$ cat src/rtl/bit_map_pipe.sv
// bit_map_pipe: per-lane bit permutation feeding a 2-entry skid buffer.
// Words are mapped on acceptance with the mode active in that cycle, then
// held in head/tail registers; m_data is the head register.

// Single-lane bit permutation, purely combinational.
module bit_map_lane (
    input  logic [1:0] mode,
    input  logic [7:0] din,
    output logic [7:0] dout
);
    // Select one of four fixed bit permutations of the byte.
    always_comb begin
        dout = din;
        case (mode)
            2'b01: dout = {din[0], din[2], din[4], din[6],
                           din[1], din[3], din[5], din[7]};
            2'b10: dout = {din[0], din[4], din[1], din[5],
                           din[2], din[6], din[3], din[7]};
            2'b11: for (int k = 0; k < 8; k++) dout[k] = din[7-k];
            default: dout = din;
        endcase
    end
endmodule

module bit_map_pipe #(
    parameter int LANES = 8,
    parameter int CNT_W = 16,
    localparam int DW   = 8*LANES
) (
    input  logic             clk,
    input  logic             rst_n,
    input  logic [1:0]       mode_in,
    input  logic             mode_load,
    input  logic             s_valid,
    output logic             s_ready,
    input  logic [DW-1:0]    s_data,
    output logic             m_valid,
    input  logic             m_ready,
    output logic [DW-1:0]    m_data,
    output logic [1:0]       mode_active,
    output logic [CNT_W-1:0] xfer_cnt
);
    logic [DW-1:0] mapped;
    logic [DW-1:0] head, tail;
    logic [1:0]    occ, occ_nxt;
    logic          push, pop;

    // Lanes are independent: lane i of the output sees only lane i of s_data.
    for (genvar i = 0; i < LANES; i++) begin : g_lane
        bit_map_lane u_lane (
            .mode (mode_active),
            .din  (s_data[8*i +: 8]),
            .dout (mapped[8*i +: 8])
        );
    end

    assign push    = s_valid & s_ready;
    assign pop     = m_valid & m_ready;
    assign m_valid = (occ != 2'd0);
    assign m_data  = head;

    // Next occupancy from the push/pop pair.
    always_comb begin
        occ_nxt = occ;
        case ({push, pop})
            2'b10:   occ_nxt = occ + 2'd1;
            2'b01:   occ_nxt = occ - 2'd1;
            default: occ_nxt = occ;
        endcase
    end

    // Occupancy and a registered ready derived only from next occupancy.
    always_ff @(posedge clk or negedge rst_n) begin
        if (!rst_n) begin
            occ     <= 2'd0;
            s_ready <= 1'b0;
        end else begin
            occ     <= occ_nxt;
            s_ready <= (occ_nxt < 2'd2);
        end
    end

    // Head/tail storage: a push into an empty (or draining single) buffer
    // lands in head; a second word waits in tail and moves up on pop.
    always_ff @(posedge clk or negedge rst_n) begin
        if (!rst_n) begin
            head <= '0;
            tail <= '0;
        end else begin
            if (push && (occ == 2'd0 || (occ == 2'd1 && pop)))
                head <= mapped;
            else if (pop && occ == 2'd2)
                head <= tail;
            if (push && occ == 2'd1 && !pop)
                tail <= mapped;
        end
    end

    // Mode register; the word accepted on the load edge still sees the old mode.
    always_ff @(posedge clk or negedge rst_n) begin
        if (!rst_n)         mode_active <= 2'b00;
        else if (mode_load) mode_active <= mode_in;
    end

    // Output transfer counter, free-running wrap.
    always_ff @(posedge clk or negedge rst_n) begin
        if (!rst_n)   xfer_cnt <= '0;
        else if (pop) xfer_cnt <= xfer_cnt + 1'b1;
    end
endmodule

$ cat config.mk
export PLATFORM = ihp-sg13g2
export DESIGN_NAME = bit_map_pipe
export DESIGN_NICKNAME = d
export VERILOG_FILES = /design/src/rtl/bit_map_pipe.sv
export SDC_FILE = /design/constraint.sdc
export NUM_CORES = 1
export LEC_CHECK = 0
export BUFFER_PORTS_ARGS = -buffer_cell sg13g2_buf_2
export CELL_PAD_IN_SITES_DETAIL_PLACEMENT = 0
export CELL_PAD_IN_SITES_GLOBAL_PLACEMENT = 1
export CORE_MARGIN = 20
export CORE_UTILIZATION = 40
export DETAILED_ROUTE_END_ITERATION = 8
export HOLD_SLACK_MARGIN = 0.02
export PLACE_DENSITY = 0.85
export SYNTH_ARGS = -nofsm -noshare
export SYNTH_HDL_FRONTEND = slang
export SYNTH_HIERARCHICAL = 1
export SYNTH_SLANG_ARGS = --single-unit
$ cat constraint.sdc
create_clock -name clk -period 1.3 [get_ports clk]
set_input_delay 0.13 -clock clk [delete_from_list [all_inputs] [get_ports clk]]
set_output_delay 0.13 -clock clk [all_outputs]
set_load 0.005 [all_outputs]
==> results of run 1 <==
-- path summary, 6_finish.rpt --
kind	depth (start not counted)	slack [ns]	to
worst max-delay path	5	0.12	mode_active[1]$_DFFE_PN0P_
worst min-delay path	3	0.07	tail[23]$_DFFE_PN0P_
worst max register to register	5	0.12	mode_active[1]$_DFFE_PN0P_
worst min register to register	1	0.29	xfer_cnt[12]$_DFFE_PN0P_
max in group asynchronous	3	0.79	tail[1]$_DFFE_PN0P_
min in group asynchronous	2	0.18	xfer_cnt[1]$_DFFE_PN0P_
-- repair_timing --
| action | in CTS | in global routing |
|---|---|---|
| hold buffers | 4 | 0 |
| gates resized for setup | 1 | 2 |
| setup endpoints to repair | 1 | 2 |
| endpoints found under the hold margin | 2 | 0 |
-- final cells by class --
class,count,area [um^2]
multi-input combinational,317,5290
fill,1912,17700
inverter,68,370
clock buffer,49,1500
sequential,149,7300
clock inverter,11,59.9
timing repair buffer,269,2580
-- through the flow --
stage	setup WS [ns]	instance area (um^2)	total power, mW	std cells	util (%)
floorplan	0.0590	14100	12.6	580	-
global placement	0.0570	15500	14.2	799	44.5
detailed placement	0.0605	15500	14.3	799	44.5
CTS	0.0269	17100	19.7	863	49.2
global route	0.0221	17100	20.4	863	49.2
finish	0.115	17100	19.5	863	49.2
-- worst reg2reg max path: stages (launching register included) --
cell and delay, ns:
sg13g2_dfrbpq_1 0.22, sg13g2_buf_8 0.11, sg13g2_buf_2 0.15, sg13g2_buf_1 0.11, sg13g2_mux2_1 0.11, sg13g2_dlygate4sd3_1 0.37
-- logic make-up after synthesis --
group | after synthesis | synth area share, %
xor gates and xnor gates | 17 | 1.75
AOI/OAI and AO/OA | 130 | 9.15
and+or+nand+nor | 39 | 2.95
muxes | 131 | 23.6
buffers and inverters | 114 | 10.9
DFF | 149 | 51.7
-- state kept, by name, indices dropped and copies added (netlist names) --
name         count
m_data          64
occ              2
mode_active      2
s_ready          1
tail            64
xfer_cnt        16
-- per-layer routing --
metal / track usage [%] / up-vias / part of all wire (%)
Metal3: 11.5 / 60 / 45
Metal2: 17.9 / 2549 / 54
Metal1: - / 2857 / -
Metal5: 0 / - / 0
Metal4: 0 / 0 / 1.2
-- power groups by stage --
stage                     clock network [mW]  logic, mW  registers (mW)
after CTS                               5.34       4.46            9.86
after detailed placement                   0       4.42            9.89
final                                   5.28       4.37            9.84
after global placement                     0       4.33            9.87
after global routing                    5.55       4.83            10.0
after floorplan                            0       2.83            9.75
-- cell usage in the layout (no fill, tap or decap), drive strengths merged --
cell type / n
a21oi: 1
nor2b: 2
o21ai: 65
nand4: 4
or2: 2
nor3: 3
nor4: 1
mux4: 48
xnor2: 12
a22oi: 64
dlygate4sd3: 4
nor2: 12
nand2: 6
and3: 1
inv: 79
xor2: 5
mux2: 83
and4: 4
buf: 314
dfrbpq: 149
nand2b: 1
nand3: 3
==> out/metrics.json, run 1 <==
{
  "layout_worst_path_cycle_share": {"value": 91.2, "unit": "%"},
  "drt-vias-per-instance": {"value": 6.33},
  "period_minus_slack": {"value": 1.18, "unit": "ns"},
  "worst_path_max_delay_cell": {"value": "sg13g2_dlygate4sd3_1"},
  "setup.worst_path.start": {"value": "mode_active[1]$_DFFE_PN0P_"},
  "grt_start_max_net_pins": {"value": 17},
  "finClkSkew": {"value": 0.00470, "unit": "ns"},
  "boundaryPins": {"value": 155},
  "drive_above_1_share": {"value": 30.9, "unit": "%"},
  "fin_tns_setup": {"value": 0, "unit": "ns"},
  "critical_path.startpoint_type": {"value": "flop"},
  "grt_overflow": {"value": 0},
  "grt_util_all_layers": {"value": 7.18, "unit": "%"},
  "tritoncts": {"value": "done"},
  "final_net_count": {"value": 925},
  "routed_metal2_length": {"value": 15.0, "unit": "mm"},
  "rsz0062_at_grt": {"value": "false"},
  "total_wire_length_after_detailed_routing": {"value": 27.8, "unit": "mm"},
  "maxClockFrequency": {"value": 0.844, "unit": "GHz"},
  "slew_violations": {"value": 0},
  "fanout_violations": {"value": 1},
  "drtIter0Drc": {"value": 254},
  "chipWidth": {"value": 228, "unit": "um"},
  "p_comb_share": {"value": 22.4, "unit": "%"},
  "relative_slew_slack": {"value": 90.9, "unit": "%"},
  "final.hold.worst_slack": {"value": 0.0742, "unit": "ns"},
  "crit_chain": {"value": "buf_8 -> buf_2 -> buf_1 -> mux2_1 -> dlygate4sd3_1"},
  "timing.setup.critical_path_class": {"value": "flop to flop"},
  "syn_avg_cell_area": {"value": 24.4, "unit": "um^2"},
  "yosys.area.top_type": {"value": "sg13g2_dfrbpq_1"},
  "clkSinkCount": {"value": 149},
  "place.detailed.hpwl": {"value": 21.3, "unit": "mm"},
  "firstDrtPassIters": {"value": 4},
  "synth_commonest_cells": {"value": "149 x sg13g2_dfrbpq_1, 83 x sg13g2_mux2_1, 68 x sg13g2_inv_1"},
  "wire_per_inst": {"value": 32.2, "unit": "um"},
  "synth_most_common_cell": {"value": "sg13g2_dfrbpq_1"},
  "netlist-cell-type-count": {"value": 30},
  "clock_power_share": {"value": 27.1, "unit": "%"},
  "worst_path_largest_cell_delay": {"value": 0.37, "unit": "ns"},
  "powerDensity": {"value": 1140, "unit": "mW/mm^2"},
  "timing.critical_path.required": {"value": 1.55, "unit": "ns"},
  "cts.root.buffer_cell": {"value": "sg13g2_buf_8"},
  "tritoncts.num_buffers": {"value": 49},
  "cp_num_buf_inv": {"value": 4},
  "initial_core_util": {"value": 40.7, "unit": "%"},
  "timing.rr.start": {"value": "mode_active[1]$_DFFE_PN0P_"},
  "area_share_of_the_leading_cell_type_in_the_synthesized_netlist": {"value": 51.7, "unit": "%"},
  "internal-power": {"value": 15.2, "unit": "mW"},
  "setup_viol_count_final": {"value": 0},
  "drv.max_cap_violation_count": {"value": 0},
  "crit_path_max_fanout": {"value": 8},
  "antenna_cells": {"value": 0},
  "placement.io_buffers": {"value": 154},
  "gp_congestion": {"value": 0.543},
  "clk_transition_reported_paths": {"value": 0.03, "unit": "ns"},
  "netlist_instances": {"value": 580},
  "metal3_wire_length": {"value": 12.5, "unit": "mm"},
  "cts_setup_buffers": {"value": 0},
  "remaining_drc_errors": {"value": 0},
  "cts-root-to-sink-buffers": {"value": 3},
  "vias": {"value": 5466},
  "die_area": {"value": 0.0520, "unit": "mm^2"},
  "yosysSeqAreaShare": {"value": 51.7, "unit": "%"},
  "tapCellCount": {"value": 0},
  "static-leakage-power": {"value": 1240, "unit": "nW"},
  "swShare": {"value": 22.0, "unit": "%"},
  "fp.coreArea": {"value": 0.0348, "unit": "mm^2"},
  "seqPwrFrac": {"value": 50.5, "unit": "%"},
  "run_status": {"value": "finished with violations"},
  "area.growth.synth_to_final": {"value": 21.1, "unit": "%"},
  "timing.critical_path.max_delay_family": {"value": "buffers and inverters"},
  "synth_fp_nets": {"value": 651},
  "min-delay-start": {"value": "s_data[23]"},
  "core_rows": {"value": 49},
  "p_switching": {"value": 4.29, "unit": "mW"},
  "failing_checks": {"value": "fanout limit"},
  "htree_levels": {"value": 5},
  "worst_skew_pair.late_latency": {"value": 0.37, "unit": "ns"},
  "critical_path.endpoint_type": {"value": "flop"},
  "antenna_found_initial": {"value": 0},
  "finalHoldViolCount": {"value": 0},
  "synth_flop_cell": {"value": "sg13g2_dfrbpq_1"},
  "worst-slew-pin-transition": {"value": 0.227, "unit": "ns"},
  "fp.dieH": {"value": 228, "unit": "um"},
  "arrival": {"value": 1.43, "unit": "ns"},
  "mappedNetlistArea": {"value": 0.0141, "unit": "mm^2"},
  "synth.area.top_cells": {"value": "sg13g2_dfrbpq_1 52%, sg13g2_mux4_1 13%, sg13g2_mux2_1 11%, sg13g2_buf_16 5.1%, sg13g2_a22oi_1 4.9%"},
  "metal4RoutedLength": {"value": 333, "unit": "um"},
  "first_pass_grt_wire_length": {"value": 42.7, "unit": "mm"},
  "synth_warnings": {"value": 11},
  "vdd_drop_max": {"value": 15800, "unit": "uV"},
  "grt_pass1_vias": {"value": 6034},
  "detail-route-antenna-nets": {"value": 0},
  "hold_path.class": {"value": "input pin to flop"},
  "synth.ff_latch_count": {"value": 149}
}
Power figures use the tool's default switching activity.
==> run 2, diff against run 1 <==
==> constraint.sdc (replaced) <==
create_clock -name clk -period 1.3 [get_ports clk]
set_input_delay 0 -clock clk [delete_from_list [all_inputs] [get_ports clk]]
set_output_delay 0 -clock clk [all_outputs]
set_load 0.005 [all_outputs]
==> out/metrics.json, run 2 (synthesized netlist as in run 1, its figures left out) <==
{
  "grt_overflow": {"value": 0, "change": "unchanged"},
  "gp_congestion": {"value": 0.546, "change": "was 0.543"},
  "finalHoldViolCount": {"value": 0, "change": "unchanged"},
  "run_status": {"value": "finished with violations", "change": "unchanged"},
  "period_minus_slack": {"value": 1.23, "unit": "ns", "change": "was 1.18 ns"},
  "area.growth.synth_to_final": {"value": 28.3, "unit": "%", "change": "was 21.1%"},
  "worst_path_max_delay_cell": {"value": "sg13g2_dlygate4sd3_1", "change": "unchanged"},
  "worstRegToRegCells": {"value": 6, "change": "was 5"},
  "critical_path.startpoint_type": {"value": "flop", "change": "unchanged"},
  "crit_chain": {"value": "buf_4 -> nor2_2 -> mux2_1 -> dlygate4sd3_1 -> a22oi_1 -> o21ai_1", "change": "was buf_8 -> buf_2 -> buf_1 -> mux2_1 -> dlygate4sd3_1"},
  "antenna_cells": {"value": 0, "change": "unchanged"},
  "timing.setup.critical_path_class": {"value": "flop to flop", "change": "unchanged"},
  "tritoncts.num_buffers": {"value": 49, "change": "unchanged"},
  "boundaryPins": {"value": 155, "change": "unchanged"},
  "slew_violations": {"value": 0, "change": "unchanged"},
  "grt_util_all_layers": {"value": 7.10, "unit": "%", "change": "was 7.18%"},
  "fin_area": {"value": 0.0181, "unit": "mm^2", "change": "was 0.0171 mm^2"},
  "worst_skew_pair.late_latency": {"value": 0.37, "unit": "ns", "change": "about the same"},
  "drtIter0Drc": {"value": 229, "change": "was 254"},
  "total_wire_length_after_detailed_routing": {"value": 28.4, "unit": "mm", "change": "was 27.8 mm"},
  "grt_start_max_net_pins": {"value": 17, "change": "unchanged"},
  "mostFrequentLayoutCell": {"value": "sg13g2_buf_2", "change": "unchanged"},
  "worst-slew-pin-transition": {"value": 0.234, "unit": "ns", "change": "was 0.227 ns"},
  "post_cts.resized_instances": {"value": 0, "change": "was 1"},
  "cp_num_buf_inv": {"value": 2, "change": "was 4"},
  "grt_pass1_vias": {"value": 6219, "change": "was 6034"},
  "htree_levels": {"value": 5, "change": "unchanged"},
  "critical_path.endpoint_type": {"value": "flop", "change": "unchanged"},
  "layout_worst_path_cycle_share": {"value": 94.7, "unit": "%", "change": "was 91.2%"},
  "layout.filler_cells": {"value": 1808, "change": "was 1912"},
  "failing_checks": {"value": "fanout limit", "change": "unchanged"},
  "powerDensity": {"value": 1080, "unit": "mW/mm^2", "change": "was 1140 mW/mm^2"},
  "rsz0062_at_grt": {"value": "false", "change": "unchanged"},
  "ff2ff_setup_slack": {"value": 0.07, "unit": "ns", "change": "was 0.12 ns"},
  "crit_path_max_fanout": {"value": 4, "change": "was 8"},
  "clk_transition_reported_paths": {"value": 0.03, "unit": "ns", "change": "about the same"},
  "hold_path.class": {"value": "input pin to flop", "change": "unchanged"},
  "firstDrtPassIters": {"value": 4, "change": "unchanged"},
  "antenna_found_initial": {"value": 0, "change": "unchanged"},
  "finClkSkew": {"value": 0.0128, "unit": "ns", "change": "was 0.00470 ns"},
  "first_pass_grt_wire_length": {"value": 42.7, "unit": "mm", "change": "about the same"},
  "worstSetupPathDepth": {"value": 6, "change": "was 5"},
  "setup_viol_count_final": {"value": 0, "change": "unchanged"},
  "fanout_violations": {"value": 1, "change": "unchanged"},
  "worst_path_largest_cell_delay": {"value": 0.39, "unit": "ns", "change": "was 0.37 ns"},
  "relative_slew_slack": {"value": 90.7, "unit": "%", "change": "was 90.9%"},
  "drt-vias-per-instance": {"value": 6.13, "change": "was 6.33"},
  "fp.dieH": {"value": 228, "unit": "um", "change": "unchanged"},
  "final_core_utilization": {"value": 52.1, "unit": "%", "change": "was 49.2%"},
  "clkSinkCount": {"value": 149, "change": "unchanged"},
  "final_net_count": {"value": 988, "change": "was 925"},
  "fin_tns_setup": {"value": 0, "unit": "ns", "change": "unchanged"},
  "die_area": {"value": 0.0520, "unit": "mm^2", "change": "unchanged"},
  "core_rows": {"value": 49, "change": "unchanged"},
  "tapCellCount": {"value": 0, "change": "unchanged"},
  "chipWidth": {"value": 228, "unit": "um", "change": "unchanged"},
  "vdd_drop_max": {"value": 9540, "unit": "uV", "change": "was 15800 uV"},
  "wire_per_inst": {"value": 30.7, "unit": "um", "change": "was 32.2 um"},
  "tritoncts": {"value": "done", "change": "unchanged"},
  "cts-root-to-sink-buffers": {"value": 3, "change": "unchanged"},
  "arrival": {"value": 1.48, "unit": "ns", "change": "was 1.43 ns"},
  "holdPathStages": {"value": 3, "change": "unchanged"},
  "placement.io_buffers": {"value": 154, "change": "unchanged"},
  "fp.coreArea": {"value": 0.0348, "unit": "mm^2", "change": "unchanged"},
  "drive_above_1_share": {"value": 28.2, "unit": "%", "change": "was 30.9%"},
  "maxClockFrequency": {"value": 0.812, "unit": "GHz", "change": "was 0.844 GHz"},
  "static-leakage-power": {"value": 1210, "unit": "nW", "change": "was 1240 nW"},
  "timing.critical_path.max_delay_family": {"value": "buffers and inverters", "change": "unchanged"},
  "vias": {"value": 5672, "change": "was 5466"},
  "mostFrequentLayoutCells": {"value": "177 x sg13g2_buf_2, 149 x sg13g2_dfrbpq_1, 83 x sg13g2_mux2_1", "change": "was 182 x sg13g2_buf_2, 148 x sg13g2_dfrbpq_1, 83 x sg13g2_mux2_1"},
  "remaining_drc_errors": {"value": 0, "change": "unchanged"},
  "drv.max_cap_violation_count": {"value": 0, "change": "unchanged"},
  "placed_area": {"value": 0.0154, "unit": "mm^2", "change": "was 0.0155 mm^2"},
  "initial_core_util": {"value": 40.7, "unit": "%", "change": "unchanged"},
  "final.hold.worst_slack": {"value": 0.0444, "unit": "ns", "change": "was 0.0742 ns"},
  "place.detailed.hpwl": {"value": 21.0, "unit": "mm", "change": "was 21.3 mm"},
  "cts.root.buffer_cell": {"value": "sg13g2_buf_8", "change": "unchanged"},
  "detail-route-antenna-nets": {"value": 0, "change": "unchanged"},
  "timing.critical_path.required": {"value": 1.55, "unit": "ns", "change": "about the same"}
}
-- run 2: changes by cell type in the layout (fill, tap and decap cells not counted) --
cell / previous run / this run
sg13g2_dlygate4sd3_1: 4 / 69
sg13g2_buf_4: 9 / 11
sg13g2_buf_1: 62 / 65
sg13g2_buf_8: 45 / 43
sg13g2_buf_2: 182 / 177
sg13g2_dfrbpq_1: 148 / 149
sg13g2_dfrbpq_2: 1 / 0
-- run 2: stage by stage --
stage	worst slack (ns)	std cells	total power, mW
floorplan	0.0590	580	12.6
global placement	0.117	796	14.2
detailed placement	0.0791	796	14.3
CTS	0.0375	913	19.7
global route	0.000557	926	20.5
finish	0.0692	926	19.6
-- run 2: path summary, 6_finish.rpt --
check                                           start                        to
setup / recovery           mode_active[0]$_DFFE_PN0P_    m_data[31]$_DFFE_PN0P_
hold / removal                              s_data[2]       tail[2]$_DFFE_PN0P_
setup reg to reg           mode_active[0]$_DFFE_PN0P_    m_data[31]$_DFFE_PN0P_
hold reg to reg              xfer_cnt[12]$_DFFE_PN0P_  xfer_cnt[12]$_DFFE_PN0P_
max in group asynchronous                       rst_n       tail[5]$_DFFE_PN0P_
min in group asynchronous                       rst_n    m_data[27]$_DFFE_PN0P_
-- run 2: what timing repair did --
action                                  CTS  global route
endpoints found under the setup margin    0             4
hold buffers                             57            12
hold endpoints to repair                 62            27
setup buffers                             0             1
-- run 2: worst register-to-register path: cells and delay by family, from the launching register on --
kind	cells	stage delay [ns]
buf+inv	2	0.51
flops	1	0.21
mux	1	0.16
compound gates	2	0.15
simple gates	1	0.08
-- run 2: area by class of cell --
class	instances	area, um^2	share of cell area (%)
flip-flops and latches	149	7300	40.3
multi-input cells	317	5290	29.2
repair buffers	332	3600	19.9
clock buffers	49	1500	8.30
inverters	68	370	2.04
clock inverters	11	59.9	0.330
-- run 2: metal layers --
metal / routed length (um) / GRT usage (%) / up-vias
Metal1: - / - / 2983
Metal3: 12700 / 11.5 / 37
Metal5: 0 / 0 / -
Metal2: 15500 / 17.5 / 2652
Metal4: 252 / 0 / 0
-- run 2: power by group --
group / total, mW / internal (mW) / switching, mW
sequential: 9.86 / 9.11 / 0.745
combinational: 4.49 / 2.50 / 1.98
clock: 5.29 / 3.67 / 1.62
==> run 3, diff against run 2 <==
--- a/config.mk
+++ b/config.mk
@@ -12,8 +12,7 @@
 export CORE_UTILIZATION = 40
 export DETAILED_ROUTE_END_ITERATION = 8
 export HOLD_SLACK_MARGIN = 0.02
-export PLACE_DENSITY = 0.85
+export PLACE_DENSITY = 0.86
 export SYNTH_ARGS = -nofsm -noshare
 export SYNTH_HDL_FRONTEND = slang
-export SYNTH_HIERARCHICAL = 1
 export SYNTH_SLANG_ARGS = --single-unit
==> out/metrics.json, run 3 <==
{
  "run_status": {"value": "finished with violations", "change": "unchanged"},
  "failing_checks": {"value": "fanout limit", "change": "unchanged"},
  "drtIter0Drc": {"value": 204, "change": "was 229"},
  "synth_flop_cell": {"value": "sg13g2_dfrbpq_1", "change": "unchanged"},
  "tritoncts": {"value": "done", "change": "unchanged"},
  "arrival": {"value": 1.49, "unit": "ns", "change": "was 1.48 ns"},
  "vdd_drop_max": {"value": 9300, "unit": "uV", "change": "was 9540 uV"},
  "detail-route-antenna-nets": {"value": 0, "change": "unchanged"},
  "final_net_count": {"value": 1041, "change": "was 988"},
  "hold_path.class": {"value": "input pin to flop", "change": "unchanged"},
  "synth_commonest_cells": {"value": "149 x sg13g2_dfrbpq_1, 83 x sg13g2_mux2_1, 65 x sg13g2_o21ai_1", "change": "was 149 x sg13g2_dfrbpq_1, 83 x sg13g2_mux2_1, 68 x sg13g2_inv_1"},
  "static-leakage-power": {"value": 1110, "unit": "nW", "change": "was 1210 nW"},
  "remaining_drc_errors": {"value": 0, "change": "unchanged"},
  "mappedNetlistArea": {"value": 0.0138, "unit": "mm^2", "change": "was 0.0141 mm^2"},
  "timing.setup.critical_path_class": {"value": "flop to flop", "change": "unchanged"},
  "synth_fp_nets": {"value": 701, "change": "was 651"},
  "wire_per_inst": {"value": 29.0, "unit": "um", "change": "was 30.7 um"},
  "maxClockFrequency": {"value": 0.803, "unit": "GHz", "change": "was 0.812 GHz"},
  "grt_start_max_net_pins": {"value": 17, "change": "unchanged"},
  "drv.max_cap_violation_count": {"value": 0, "change": "unchanged"},
  "clk_transition_reported_paths": {"value": 0.03, "unit": "ns", "change": "about the same"},
  "chipWidth": {"value": 226, "unit": "um", "change": "was 228 um"},
  "slew_violations": {"value": 0, "change": "unchanged"},
  "finClkSkew": {"value": 0.0101, "unit": "ns", "change": "was 0.0128 ns"},
  "dpl.cell_count": {"value": 851, "change": "was 796"},
  "firstDrtPassIters": {"value": 4, "change": "unchanged"},
  "crit_path_max_fanout": {"value": 6, "change": "was 4"},
  "layout_worst_path_cycle_share": {"value": 95.7, "unit": "%", "change": "was 94.7%"},
  "worst-slew-pin-transition": {"value": 0.331, "unit": "ns", "change": "was 0.234 ns"},
  "gp_congestion": {"value": 0.548, "change": "was 0.546"},
  "drt-vias-per-instance": {"value": 5.95, "change": "was 6.13"},
  "critical_path.startpoint_type": {"value": "flop", "change": "unchanged"},
  "die_area": {"value": 0.0509, "unit": "mm^2", "change": "was 0.0520 mm^2"},
  "htree_levels": {"value": 5, "change": "unchanged"},
  "synth.area.top_cells": {"value": "sg13g2_dfrbpq_1 53%, sg13g2_mux4_1 13%, sg13g2_mux2_1 11%, sg13g2_o21ai_1 4.3%, sg13g2_and2_1 3.3%", "change": "was sg13g2_dfrbpq_1 52%, sg13g2_mux4_1 13%, sg13g2_mux2_1 11%, sg13g2_buf_16 5.1%, sg13g2_a22oi_1 4.9%"},
  "critical_path.endpoint_type": {"value": "flop", "change": "unchanged"},
  "vias": {"value": 5828, "change": "was 5672"},
  "antenna_cells": {"value": 0, "change": "unchanged"},
  "synth_most_common_cell": {"value": "sg13g2_dfrbpq_1", "change": "unchanged"},
  "mostFrequentLayoutCells": {"value": "183 x sg13g2_buf_2, 149 x sg13g2_dfrbpq_1, 83 x sg13g2_mux2_1", "change": "was 177 x sg13g2_buf_2, 149 x sg13g2_dfrbpq_1, 83 x sg13g2_mux2_1"},
  "timing.critical_path.required": {"value": 1.55, "unit": "ns", "change": "about the same"},
  "relative_slew_slack": {"value": 86.8, "unit": "%", "change": "was 90.7%"},
  "ff2ff_setup_slack": {"value": 0.06, "unit": "ns", "change": "was 0.07 ns"},
  "grt_overflow": {"value": 0, "change": "unchanged"},
  "yosysSeqAreaShare": {"value": 52.9, "unit": "%", "change": "was 51.7%"},
  "worst_skew_pair.late_latency": {"value": 0.37, "unit": "ns", "change": "about the same"},
  "finalHoldViolCount": {"value": 0, "change": "unchanged"},
  "first_pass_grt_wire_length": {"value": 43.7, "unit": "mm", "change": "was 42.7 mm"},
  "grt_util_all_layers": {"value": 7.41, "unit": "%", "change": "was 7.10%"},
  "area_share_of_the_leading_cell_type_in_the_synthesized_netlist": {"value": 52.9, "unit": "%", "change": "was 51.7%"},
  "total_power": {"value": 19.6, "unit": "mW", "change": "about the same"},
  "setup_viol_count_final": {"value": 0, "change": "unchanged"},
  "core_rows": {"value": 48, "change": "was 49"},
  "netlist_instances": {"value": 630, "change": "was 580"},
  "powerDensity": {"value": 1060, "unit": "mW/mm^2", "change": "was 1080 mW/mm^2"},
  "routed_metal2_length": {"value": 15.1, "unit": "mm", "change": "was 15.5 mm"},
  "period_minus_slack": {"value": 1.24, "unit": "ns", "change": "was 1.23 ns"},
  "final_core_utilization": {"value": 55.3, "unit": "%", "change": "was 52.1%"},
  "dr.max_layer_used": {"value": "Metal4", "change": "unchanged"},
  "area.growth.synth_to_final": {"value": 34.7, "unit": "%", "change": "was 28.3%"},
  "cts.root.buffer_cell": {"value": "sg13g2_buf_8", "change": "unchanged"},
  "total_wire_length_after_detailed_routing": {"value": 28.4, "unit": "mm", "change": "about the same"},
  "clkSinkCount": {"value": 149, "change": "unchanged"},
  "fin_tns_setup": {"value": 0, "unit": "ns", "change": "unchanged"},
  "netlist-cell-type-count": {"value": 26, "change": "was 30"},
  "initial_core_util": {"value": 41.0, "unit": "%", "change": "was 40.7%"},
  "cts-root-to-sink-buffers": {"value": 3, "change": "unchanged"},
  "grt_pass1_vias": {"value": 6333, "change": "was 6219"},
  "syn_avg_cell_area": {"value": 21.9, "unit": "um^2", "change": "was 24.4 um^2"},
  "rsz0062_at_grt": {"value": "false", "change": "unchanged"},
  "drive_above_1_share": {"value": 26.1, "unit": "%", "change": "was 28.2%"},
  "non_filler_cells_in_the_finished_layout": {"value": 979, "change": "was 926"},
  "fp.dieH": {"value": 226, "unit": "um", "change": "was 228 um"},
  "tritoncts.num_buffers": {"value": 49, "change": "unchanged"},
  "synth.ff_latch_count": {"value": 149, "change": "unchanged"},
  "fp.coreArea": {"value": 0.0336, "unit": "mm^2", "change": "was 0.0348 mm^2"},
  "synth_warnings": {"value": 1, "change": "was 11"},
  "metal3_wire_length": {"value": 12.6, "unit": "mm", "change": "was 12.7 mm"},
  "yosys.area.top_type": {"value": "sg13g2_dfrbpq_1", "change": "unchanged"},
  "boundaryPins": {"value": 155, "change": "unchanged"},
  "mostFrequentLayoutCell": {"value": "sg13g2_buf_2", "change": "unchanged"},
  "antenna_found_initial": {"value": 0, "change": "unchanged"},
  "tapCellCount": {"value": 0, "change": "unchanged"},
  "metal4RoutedLength": {"value": 699, "unit": "um", "change": "was 252 um"},
  "fanout_violations": {"value": 1, "change": "unchanged"},
  "place.detailed.hpwl": {"value": 21.2, "unit": "mm", "change": "was 21.0 mm"},
  "placement.io_buffers": {"value": 154, "change": "unchanged"}
}
[run 3: cell count changes in the layout (fill, tap and decap cells not counted), sizes merged, moves of 8 or more]
cell	delta
a21oi	+48
a22oi	-48
and2	+50
buf	+11
inv	-49
nand2	+50
nor2	-8
[run 3: logic make-up (layout without fill, tap and decap cells)]
kind of cell / count (synthesis) / count (layout) / share of synthesized area [%]
XOR/XNOR: 17 / 17 / 1.79
AO/OA/AOI/OAI: 130 / 130 / 8.76
AND/OR/NAND/NOR: 132 / 132 / 8.18
multiplexers: 131 / 131 / 24.2
buffers and inverters: 71 / 420 / 4.16
flip-flops: 149 / 149 / 52.9
[run 3: path summary, 6_finish.rpt]
kind,startpoint,depth (start not counted),end
worst min register to register,xfer_cnt[15]$_DFFE_PN0P_,1,xfer_cnt[15]$_DFFE_PN0P_
worst max register to register,mode_active[1]$_DFFE_PN0P_,4,tail[21]$_DFFE_PN0P_
worst min-delay path,s_data[5],3,tail[2]$_DFFE_PN0P_
max in group asynchronous,rst_n,3,m_data[59]$_DFFE_PN0P_
min in group asynchronous,rst_n,2,xfer_cnt[7]$_DFFE_PN0P_
worst max-delay path,mode_active[1]$_DFFE_PN0P_,4,tail[21]$_DFFE_PN0P_
[run 3: metrics by stage]
step | setup slack, ns | hold WS [ns] | instance area [um^2]
after global placement | 0.0858 | 0.199 | 15900
final | 0.0554 | 0.0279 | 18600
after detailed placement | 0.0768 | 0.198 | 15900
after CTS | 0.0356 | 0.0232 | 18500
after floorplan | 0.236 | 0.0970 | 13800
after global routing | 0.0111 | 0.0286 | 18600
[run 3: worst max-delay path, stage by stage, from the launching register on]
cell and delay, ns:
sg13g2_dfrbpq_1 0.23, sg13g2_buf_1 0.15, sg13g2_mux4_1 0.24, sg13g2_dlygate4sd3_1 0.39, sg13g2_mux2_1 0.12
[run 3: final cells by class]
cell class                      instances  area, um^2
Multi-Input combinational cell        410        5940
Clock buffer                           49        1500
Sequential cell                       149        7300
Inverter                               19         103
Clock inverter                         11        59.9
Fill cell                            1709       15000
Timing Repair Buffer                  341        3670
[run 3: routing by layer]
layer,vias up,track usage [%]
Metal2,2608,18.2
Metal4,0,0.232
Metal1,3137,-
Metal5,-,0
Metal3,83,11.9
[run 3: what timing repair did]
item / in CTS / in global routing
setup endpoints to repair: 0 / 44
setup buffers: 0 / 1
hold buffers: 67 / 0
endpoints found under the hold margin: 99 / 0
gates resized for setup: 0 / 8
[run 3: power by group]
| group | internal [mW] | switching [mW] |
|---|---|---|
| combinational | 2.64 | 1.94 |
| sequential | 9.06 | 0.717 |
| clock | 3.67 | 1.62 |
| total | 15.4 | 4.28 |
